**src/rtl/uart_tx_param.sv**
```systemverilog
// Parametrised UART transmitter: DATA_W data bits, optional parity, 1/2 stop bits,
// one-entry holding buffer for gapless back-to-back frames. One bit per clk_baud cycle.
module uart_tx_param #(
    parameter int unsigned DATA_W    = 8,
    parameter int unsigned PARITY    = 0,
    parameter int unsigned STOP_BITS = 1
) (
    input  logic              clk_baud,
    input  logic              rst,
    input  logic [DATA_W-1:0] tx_data,
    input  logic              tx_valid,
    output logic              tx_ready,
    output logic              serial_out,
    output logic              busy,
    output logic              tx_done
);

    localparam int unsigned CntW = $clog2(DATA_W + 1);

    if (DATA_W < 5 || DATA_W > 9) begin : g_bad_data_w
        $error("uart_tx_param: DATA_W must be 5..9");
    end
    if (PARITY > 2) begin : g_bad_parity
        $error("uart_tx_param: PARITY must be 0, 1 or 2");
    end
    if (STOP_BITS < 1 || STOP_BITS > 2) begin : g_bad_stop_bits
        $error("uart_tx_param: STOP_BITS must be 1 or 2");
    end

    typedef enum logic [2:0] {StIdle, StStart, StData, StParity, StStop} state_e;

    state_e            state_q, state_d;
    logic [DATA_W-1:0] shreg_q, shreg_d;
    logic              par_q, par_d;
    logic [CntW-1:0]   cnt_q, cnt_d;
    logic [DATA_W-1:0] buf_q, buf_d;
    logic              buf_full_q, buf_full_d;
    logic              ser_q, ser_d;
    logic              done_q, done_d;
    logic              busy_q, busy_d;

    logic              accept;
    logic              take_direct;
    logic              load;
    logic [DATA_W-1:0] load_word;

    always_comb begin
        state_d     = state_q;
        shreg_d     = shreg_q;
        par_d       = par_q;
        cnt_d       = cnt_q;
        buf_d       = buf_q;
        buf_full_d  = buf_full_q;
        accept      = tx_valid && !buf_full_q;
        take_direct = 1'b0;
        load        = 1'b0;
        load_word   = tx_data;

        unique case (state_q)
            StIdle: begin
                if (accept) begin
                    take_direct = 1'b1;
                    load        = 1'b1;
                end
            end
            StStart: begin
                state_d = StData;
                cnt_d   = '0;
            end
            StData: begin
                if (cnt_q == CntW'(DATA_W - 1)) begin
                    state_d = (PARITY != 0) ? StParity : StStop;
                    cnt_d   = '0;
                end else begin
                    shreg_d = shreg_q >> 1;
                    cnt_d   = cnt_q + CntW'(1);
                end
            end
            StParity: begin
                state_d = StStop;
                cnt_d   = '0;
            end
            StStop: begin
                if (cnt_q == CntW'(STOP_BITS - 1)) begin
                    state_d = StIdle;
                    if (buf_full_q) begin
                        load       = 1'b1;
                        load_word  = buf_q;
                        buf_full_d = 1'b0;
                    end else if (accept) begin
                        // Line is freeing up this edge: start the new word without parking it.
                        take_direct = 1'b1;
                        load        = 1'b1;
                    end
                end else begin
                    cnt_d = cnt_q + CntW'(1);
                end
            end
            default: state_d = StIdle;
        endcase

        if (load) begin
            state_d = StStart;
            shreg_d = load_word;
            par_d   = (PARITY == 2) ? ^load_word : ~^load_word;
        end

        if (accept && !take_direct) begin
            buf_d      = tx_data;
            buf_full_d = 1'b1;
        end

        // Outputs are registered copies of what the next state drives onto the line.
        unique case (state_d)
            StStart:  ser_d = 1'b0;
            StData:   ser_d = shreg_d[0];
            StParity: ser_d = par_d;
            default:  ser_d = 1'b1;
        endcase
        done_d = (state_d == StStop) && (cnt_d == CntW'(STOP_BITS - 1));
        busy_d = (state_d != StIdle);
    end

    always_ff @(posedge clk_baud or posedge rst) begin
        if (rst) begin
            state_q    <= StIdle;
            shreg_q    <= '0;
            par_q      <= 1'b0;
            cnt_q      <= '0;
            buf_q      <= '0;
            buf_full_q <= 1'b0;
            ser_q      <= 1'b1;
            done_q     <= 1'b0;
            busy_q     <= 1'b0;
        end else begin
            state_q    <= state_d;
            shreg_q    <= shreg_d;
            par_q      <= par_d;
            cnt_q      <= cnt_d;
            buf_q      <= buf_d;
            buf_full_q <= buf_full_d;
            ser_q      <= ser_d;
            done_q     <= done_d;
            busy_q     <= busy_d;
        end
    end

    assign tx_ready   = ~buf_full_q;
    assign serial_out = ser_q;
    assign busy       = busy_q;
    assign tx_done    = done_q;

endmodule

```
**config.mk**
```make
export PLATFORM = asap7
export DESIGN_NAME = uart_tx_param
export DESIGN_NICKNAME = d
export VERILOG_FILES = /design/src/rtl/uart_tx_param.sv
export SDC_FILE = /design/constraint.sdc
export NUM_CORES = 1
export LEC_CHECK = 0
export BUFFER_PORTS_ARGS = -buffer_cell BUFx2_ASAP7_75t_R
export CORE_AREA = 1.5 1.5 10.5 10.7
export CORNER = TC
export CTS_BUF_LIST = BUFx4_ASAP7_75t_R BUFx8_ASAP7_75t_R
export DETAILED_ROUTE_END_ITERATION = 16
export DIE_AREA = 0 0 12 12.2
export GPL_TIMING_DRIVEN = 0
export PLACE_DENSITY = 0.53
export SKIP_CTS_REPAIR_TIMING = 1
export SLEW_MARGIN = 20
export SYNTH_ARGS = -nofsm -noshare
export SYNTH_HDL_FRONTEND = slang
export SYNTH_SLANG_ARGS = --single-unit
export TNS_END_PERCENT = 50
```
**constraint.sdc**
```tcl
# times in ps, capacitances in fF
create_clock -name clk_baud -period 420 [get_ports clk_baud]
set_input_delay 42 -clock clk_baud [delete_from_list [all_inputs] [get_ports clk_baud]]
set_output_delay 42 -clock clk_baud [all_outputs]
set_load 5 [all_outputs]
```
==> results of run 1 <==
worst max-delay path by stage:
stage / startpoint / end / slack (ps) / depth (start not counted)
finish: cnt_q[2] / buf_q[6] / 122 / 5
global route: cnt_q[2] / buf_q[6] / 111 / 5
CTS: cnt_q[2] / buf_q[4] / 120 / 5
detailed placement: cnt_q[2] / buf_q[5] / 125 / 5
global placement: cnt_q[2] / buf_q[5] / 127 / 5
floorplan: buf_full_q / shreg_q[1] / 134 / 7
synth_stat cells (all sizes together):
cell type	instances
OR3	3
AOI21	2
INV	17
XOR2	1
NOR2	4
DFFASRHQN	27
OA211	10
BUF	11
OAI21	3
OR2	1
AO31	6
AND4	4
NAND3	1
AND3	5
TIEHI	1
AO21	7
AND2	8
AOI221	1
AO221	1
NAND2	32
OR5	1
OA21	10
AO32	6
per-layer routing:
metal / GRT usage (%) / vias to the layer above / routed length (µm) / part of all wire, %
M5: 1.50 / 0 / 15 / 3.6
M3: 6.35 / 43 / 189 / 45
M1: - / 621 / - / -
M6: 0 / 0 / 0 / 0
M7: 0 / - / 0 / 0
M4: 1.01 / 10 / 20 / 4.8
M2: 8.72 / 893 / 194 / 46
registers in the layout (all words and copies together), names as in the netlist:
signal	flops
tx_done	1
shreg_q	8
cnt_q	4
state_q	3
busy	1
buf_full_q	1
buf_q	8
serial_out	1
through the flow:
stage | hold slack, ps | instances | worst slack, ps | utilization (%)
6_report | 5.70 | 275 | 122 | 36.4
5_1_grt | 1.83 | 275 | 111 | 36.4
4_1_cts | 4.13 | 272 | 120 | 36.0
3_5_place_dp | 71.2 | 268 | 125 | 35.5
3_3_place_gp | 70.8 | 268 | 127 | 35.5
2_1_floorplan | 52.7 | 188 | 134 | -
power groups by stage:
stage	sequential, µW	combinational [µW]	clock [µW]
finish	151	216	39.3
global route	153	228	42.9
CTS	151	217	40.6
detailed placement	153	216	0
global placement	153	215	0
floorplan	152	194	0
cells in the final DEF (no fill, tap or decap), types with 4 or more instances in the layout:
master / n
NAND2x1: 32
DFFASRHQNx1: 27
TIEHIx1: 27
BUFx2: 17
INVx1: 16
OA21x2: 10
OA211x2: 10
AND2x2: 7
BUFx6f: 6
AO31x2: 6
AO32x1: 6
AND3x1: 5
AO21x1: 5
NOR2x1: 4
cell type report:
type,instances,area share [%]
multi-input combinational,106,39.4
timing repair buffer,17,4.76
buffer,11,5.81
clock inverter,1,0.301
clock buffer,3,1.05
sequential,27,35.2
tap,66,6.62
inverter,17,2.76
tie,27,4.06
logic make-up after synthesis:
group / share of synthesized area, %
AOI/OAI and AO/OA: 24.2
and+or+nand+nor: 22.5
xor gates and xnor gates: 0.661
other: 0.180
buffers and inverters: 10.3
DFF: 42.2
==> qor.yml, run 1 <==
global_route:
  grt_pass1_vias: 1448
  grt-ovfl-total: 0
  grt_max_degree: 28
  track_usage_pct: 3.58
  grt_pass1_wl_um: 686
drt:
  first_pass_iters: 3
  postRouteAntennaNets: 0
  num_vias: 1567
  routedWlPerCell_um: 1.52
  via_per_inst: 5.70
  wl_um: 419
  drtIter0Drc: 25
  route.detailed.drc: 0
layout:
  drive_above_1_share_pct: 35.4
  multi_input_area_um2: 11.5
  final_nets: 221
  n_fill_cell: 404
  antenna_cells: 0
  fin_area_um2: 29.1
  regArea_um2: 10.2
  syn_to_final_growth_pct: 20.0
pwr:
  vdd_drop_max_uv: 2570
  netSwitchingPower_uw: 154
  swShare_pct: 38.0
  p_comb_share_pct: 53.3
  p_int_uw: 252
  finalPower_uw: 406
  p_leak_uw: 0.0213
  pwr-share-seq_pct: 37.1
  p_clk_share_pct: 9.7
  cellPowerDensity_nw_per_um2: 14000
sta:
  rsz0062_at_grt: "no"
  finalClockSkew_ps: 2.98
  slew_headroom_pct: 70.8
  setup_viol: 0
  min_period_over_period_pct: 70.9
  hold_violations: 0
  setup_tns_ps: 0
  slew_viol_final: 0
  fin_crit_ps: 298
  worst_slew_pin_slew_ps: 93.4
  fmax_mhz: 3360
clocking:
  cts_root_buf: "BUFx4"
  cts_sinks: 27
  cts_htree_levels: 1
  cts_tree: "done"
  clock_path_buffers: 2
  clkTransAtPathRegs_ps: 30
  numCtsBuffers: 3
  insertion_delay_ps: 55
die:
  start_util_pct: 30.4
  core_um2: 79.9
  die_x_um: 12
  rows: 33
  die-height_um: 12.2
  die_area_um2: 146
  ios: 15
status:
  status: "finished clean"
worst_setup_path:
  ff2ff_setup_slack_ps: 122
  ff2ff_path_depth: 5
  crit_chain: "AND4x2 > OAI21x1 > NAND3x1 > BUFx2 > OA21x2"
  worstPathArrival_ps: 338
  crit_required_ps: 461
  path_buf_inv: 1
  cp_slowest_cell: "DFFASRHQNx1"
  worstSetupPathType: "reg2reg"
  crit-reg2reg-launch: "cnt_q[2]"
  crit_family: "simple AND/OR/NAND/NOR gates"
  crit_fanout: 10
  end_kind: "register"
  r2r_end: "buf_q[6]"
  worstSetupStartpointType: "register"
  crit_path_max_incr_delay_ps: 83
synthesis:
  yosysUniqueCellTypes: 31
  netlist.top_cell.by_area: "DFFASRHQNx1"
  synth_area_leaders: "DFFASRHQNx1 42%, NAND2x1 12%, AO31x2 5.8%, OA211x2 4.8%, OA21x2 4.2%"
  ys_warn_count: 1
  synth-seq-cells: 27
  avgSynthCellArea_um2: 0.150
  syn_area_um2: 24.2
  synth_cells: 162
  synth.top_cell.area_share_pct: 42.2
  yosysSeqAreaShare_pct: 42.2
min_path:
  hp-class: "in2reg"
  hold_end: "buf_q[1]"
  holdPathStages: 2
  min_from: "tx_data[1]"
flow_run:
  cap_violations: 0
place:
  port_buffers: 14
  place.gp.congestion: 0.514
  hpwl_um: 303
  placed_cell_area_um2: 28.3
Note: power is estimated with default switching activity, not from simulation.
==> run 2: changes to the inputs <==
clock period = 298 ps   (was 420 ps; I/O delays follow)
==> qor.yml, run 2 (synthesized netlist as in run 1, its figures left out) <==
layout:
  regArea_um2: 10.2  # unchanged
  final_nets: 229  # was 221
  drive_above_1_share_pct: 38.2  # was 35.4%
  multi_input_area_um2: 11.6  # was 11.5 µm²
  n_fill_cell: 409  # was 404
  final_cell_mix: "32 x NAND2x1, 27 x DFFASRHQNx1, 27 x TIEHIx1"  # unchanged
  syn_to_final_growth_pct: 22.9  # was 20.0%
  antenna_cells: 0  # unchanged
  finish.utilization_pct: 37.3  # was 36.4%
  layout_commonest_cell: "NAND2x1"  # unchanged
  reg_top3: "buf_q x8, shreg_q x8, cnt_q x4"  # unchanged
  fin_area_um2: 29.8  # was 29.1 µm²
  stdcell_count: 283  # was 275
worst_setup_path:
  cpMostUsedCell: "BUFx12f"
  worstSetupStartpointType: "register"  # unchanged
  path_buf_inv: 3  # was 1
  crit_required_ps: 339  # was 461 ps
  worstPathArrival_ps: 342  # was 338 ps
  crit_fanout: 10  # unchanged
  cp_slowest_cell: "DFFASRHQNx1"  # unchanged
  crit_path_max_incr_delay_ps: 82  # was 83 ps
  crit_family: "compound AO/OA/AOI/OAI gates"  # was simple AND/OR/NAND/NOR gates
  end_kind: "register"  # unchanged
  crit_chain: "AND4x2 > OAI21x1 > AO21x2 > BUFx12f > INVx5 > BUFx12f > OA211x2 > AO31x2"  # was AND4x2 > OAI21x1 > NAND3x1 > BUFx2 > OA21x2
  worstSetupPathType: "reg2reg"  # unchanged
die:
  rows: 33  # unchanged
  die_x_um: 12  # unchanged
  die_area_um2: 146  # unchanged
  core_um2: 79.9  # unchanged
  start_util_pct: 30.4  # unchanged
  die-height_um: 12.2  # unchanged
  ios: 15  # unchanged
place:
  place.gp.congestion: 0.514  # unchanged
  port_buffers: 14  # unchanged
  placed_cell_area_um2: 28.3  # unchanged
  dp_cells: 268  # unchanged
  hpwl_um: 303  # unchanged
drt:
  routedWlPerCell_um: 1.49  # was 1.52 µm
  drtIter0Drc: 20  # was 25
  num_vias: 1606  # was 1567
  postRouteAntennaNets: 0  # unchanged
  via_per_inst: 5.67  # was 5.70
  route.detailed.drc: 0  # unchanged
  first_pass_iters: 2  # was 3
  wl_um: 423  # was 419 µm
status:
  violations: "negative hold slack, negative setup slack"
  status: "complete, but fails checks"  # was finished clean
pwr:
  netSwitchingPower_uw: 220  # was 154 µW
  p_leak_uw: 0.0219  # was 0.0213 µW
  p_clk_share_pct: 9.6  # was 9.7%
  p_comb_share_pct: 53.5  # was 53.3%
  swShare_pct: 38.1  # was 38.0%
  p_int_uw: 357  # was 252 µW
  cellPowerDensity_nw_per_um2: 19300  # was 14000 nW/µm²
  vdd_drop_max_uv: 3640  # was 2570 µV
  pwr-share-seq_pct: 36.9  # was 37.1%
sta:
  finalClockSkew_ps: 2.87  # was 2.98 ps
  fmax_mhz: 3320  # was 3360 MHz
  fin_crit_ps: 301  # was 298 ps
  hold_violations: 1  # was 0
  final_critical_path_setup_slack_ps: -2.93  # was 122 ps
  worst_slew_pin_slew_ps: 74.8  # was 93.4 ps
  slew_headroom_pct: 76.6  # was 70.8%
  slew_viol_final: 0  # unchanged
  whs_ps: -6.02  # was 5.70 ps
  setup_viol: 6  # was 0
  min_period_over_period_pct: 101  # was 70.9%
  rsz0062_at_grt: "yes"  # was no
clocking:
  cts_htree_levels: 1  # unchanged
  numCtsBuffers: 3  # unchanged
  clkTransAtPathRegs_ps: 30  # about the same
  insertion_delay_ps: 55  # about the same
  cts_root_buf: "BUFx4"  # unchanged
  cts_sinks: 27  # unchanged
  clock_path_buffers: 2  # unchanged
  cts_tree: "done"  # unchanged
global_route:
  grt_pass1_wl_um: 686  # unchanged
  track_usage_pct: 3.58  # unchanged
  grt_max_degree: 28  # unchanged
  grt_pass1_vias: 1448  # unchanged
  grt-ovfl-total: 0  # unchanged
min_path:
  hp-class: "in2reg"  # unchanged
flow_run:
  cap_violations: 0  # unchanged
run 2: cell count changes in the layout (fill, tap and decap cells not counted):
cell,delta
BUFx2,+8
NAND3x2,+1
NAND3x1,-1
run 2: through the flow:
stage / total power (µW) / setup TNS (ps) / worst slack, ps
floorplan: 487 / 0 / 11.6
global placement: 519 / 0 / 4.77
finish: 576 / -9.74 / -2.93
global route: 600 / -53.5 / -10.0
detailed placement: 521 / 0 / 2.83
CTS: 575 / -11.6 / -1.92
run 2: path summary, 6_finish.rpt:
| path | slack (ps) | cells past startpoint | to | from |
|---|---|---|---|---|
| max reg2reg | -3 | 8 | shreg_q[4] | cnt_q[2] |
| min in group asynchronous | 16 | 4 | buf_q[5] | rst |
| min | -6 | 2 | buf_q[3] | tx_data[3] |
| max in group asynchronous | 213 | 5 | serial_out | rst |
| min reg2reg | 71 | 2 | buf_q[3] | buf_q[3] |
| max | -3 | 8 | shreg_q[4] | cnt_q[2] |
run 2: final cells by class:
class | count | area share (%)
tap | 66 | 6.46
inverter | 17 | 2.69
clock buffer | 3 | 1.03
multi-input combinational | 106 | 38.9
timing repair buffer | 25 | 6.60
buffer | 11 | 5.68
tie | 27 | 3.96
clock inverter | 1 | 0.294
sequential | 27 | 34.3
run 2: routing by layer:
| layer | share of wire, % | vias to the layer above | wire [µm] | global-route usage, % |
|---|---|---|---|---|
| M3 | 45 | 52 | 190 | 6.35 |
| M2 | 45 | 908 | 192 | 8.72 |
| M1 | - | 636 | - | - |
| M4 | 5.4 | 10 | 23 | 1.01 |
| M6 | 0 | 0 | 0 | 0 |
| M5 | 3.8 | 0 | 16 | 1.50 |
| M7 | 0 | - | 0 | 0 |
run 2: power by group through the flow:
stage	Combinational (µW)	Sequential [µW]	Clock (µW)
2_1_floorplan	273	214	0
5_1_grt	324	216	60.5
3_3_place_gp	303	216	0
3_5_place_dp	305	216	0
6_report	308	213	55.4
4_1_cts	305	213	57.2
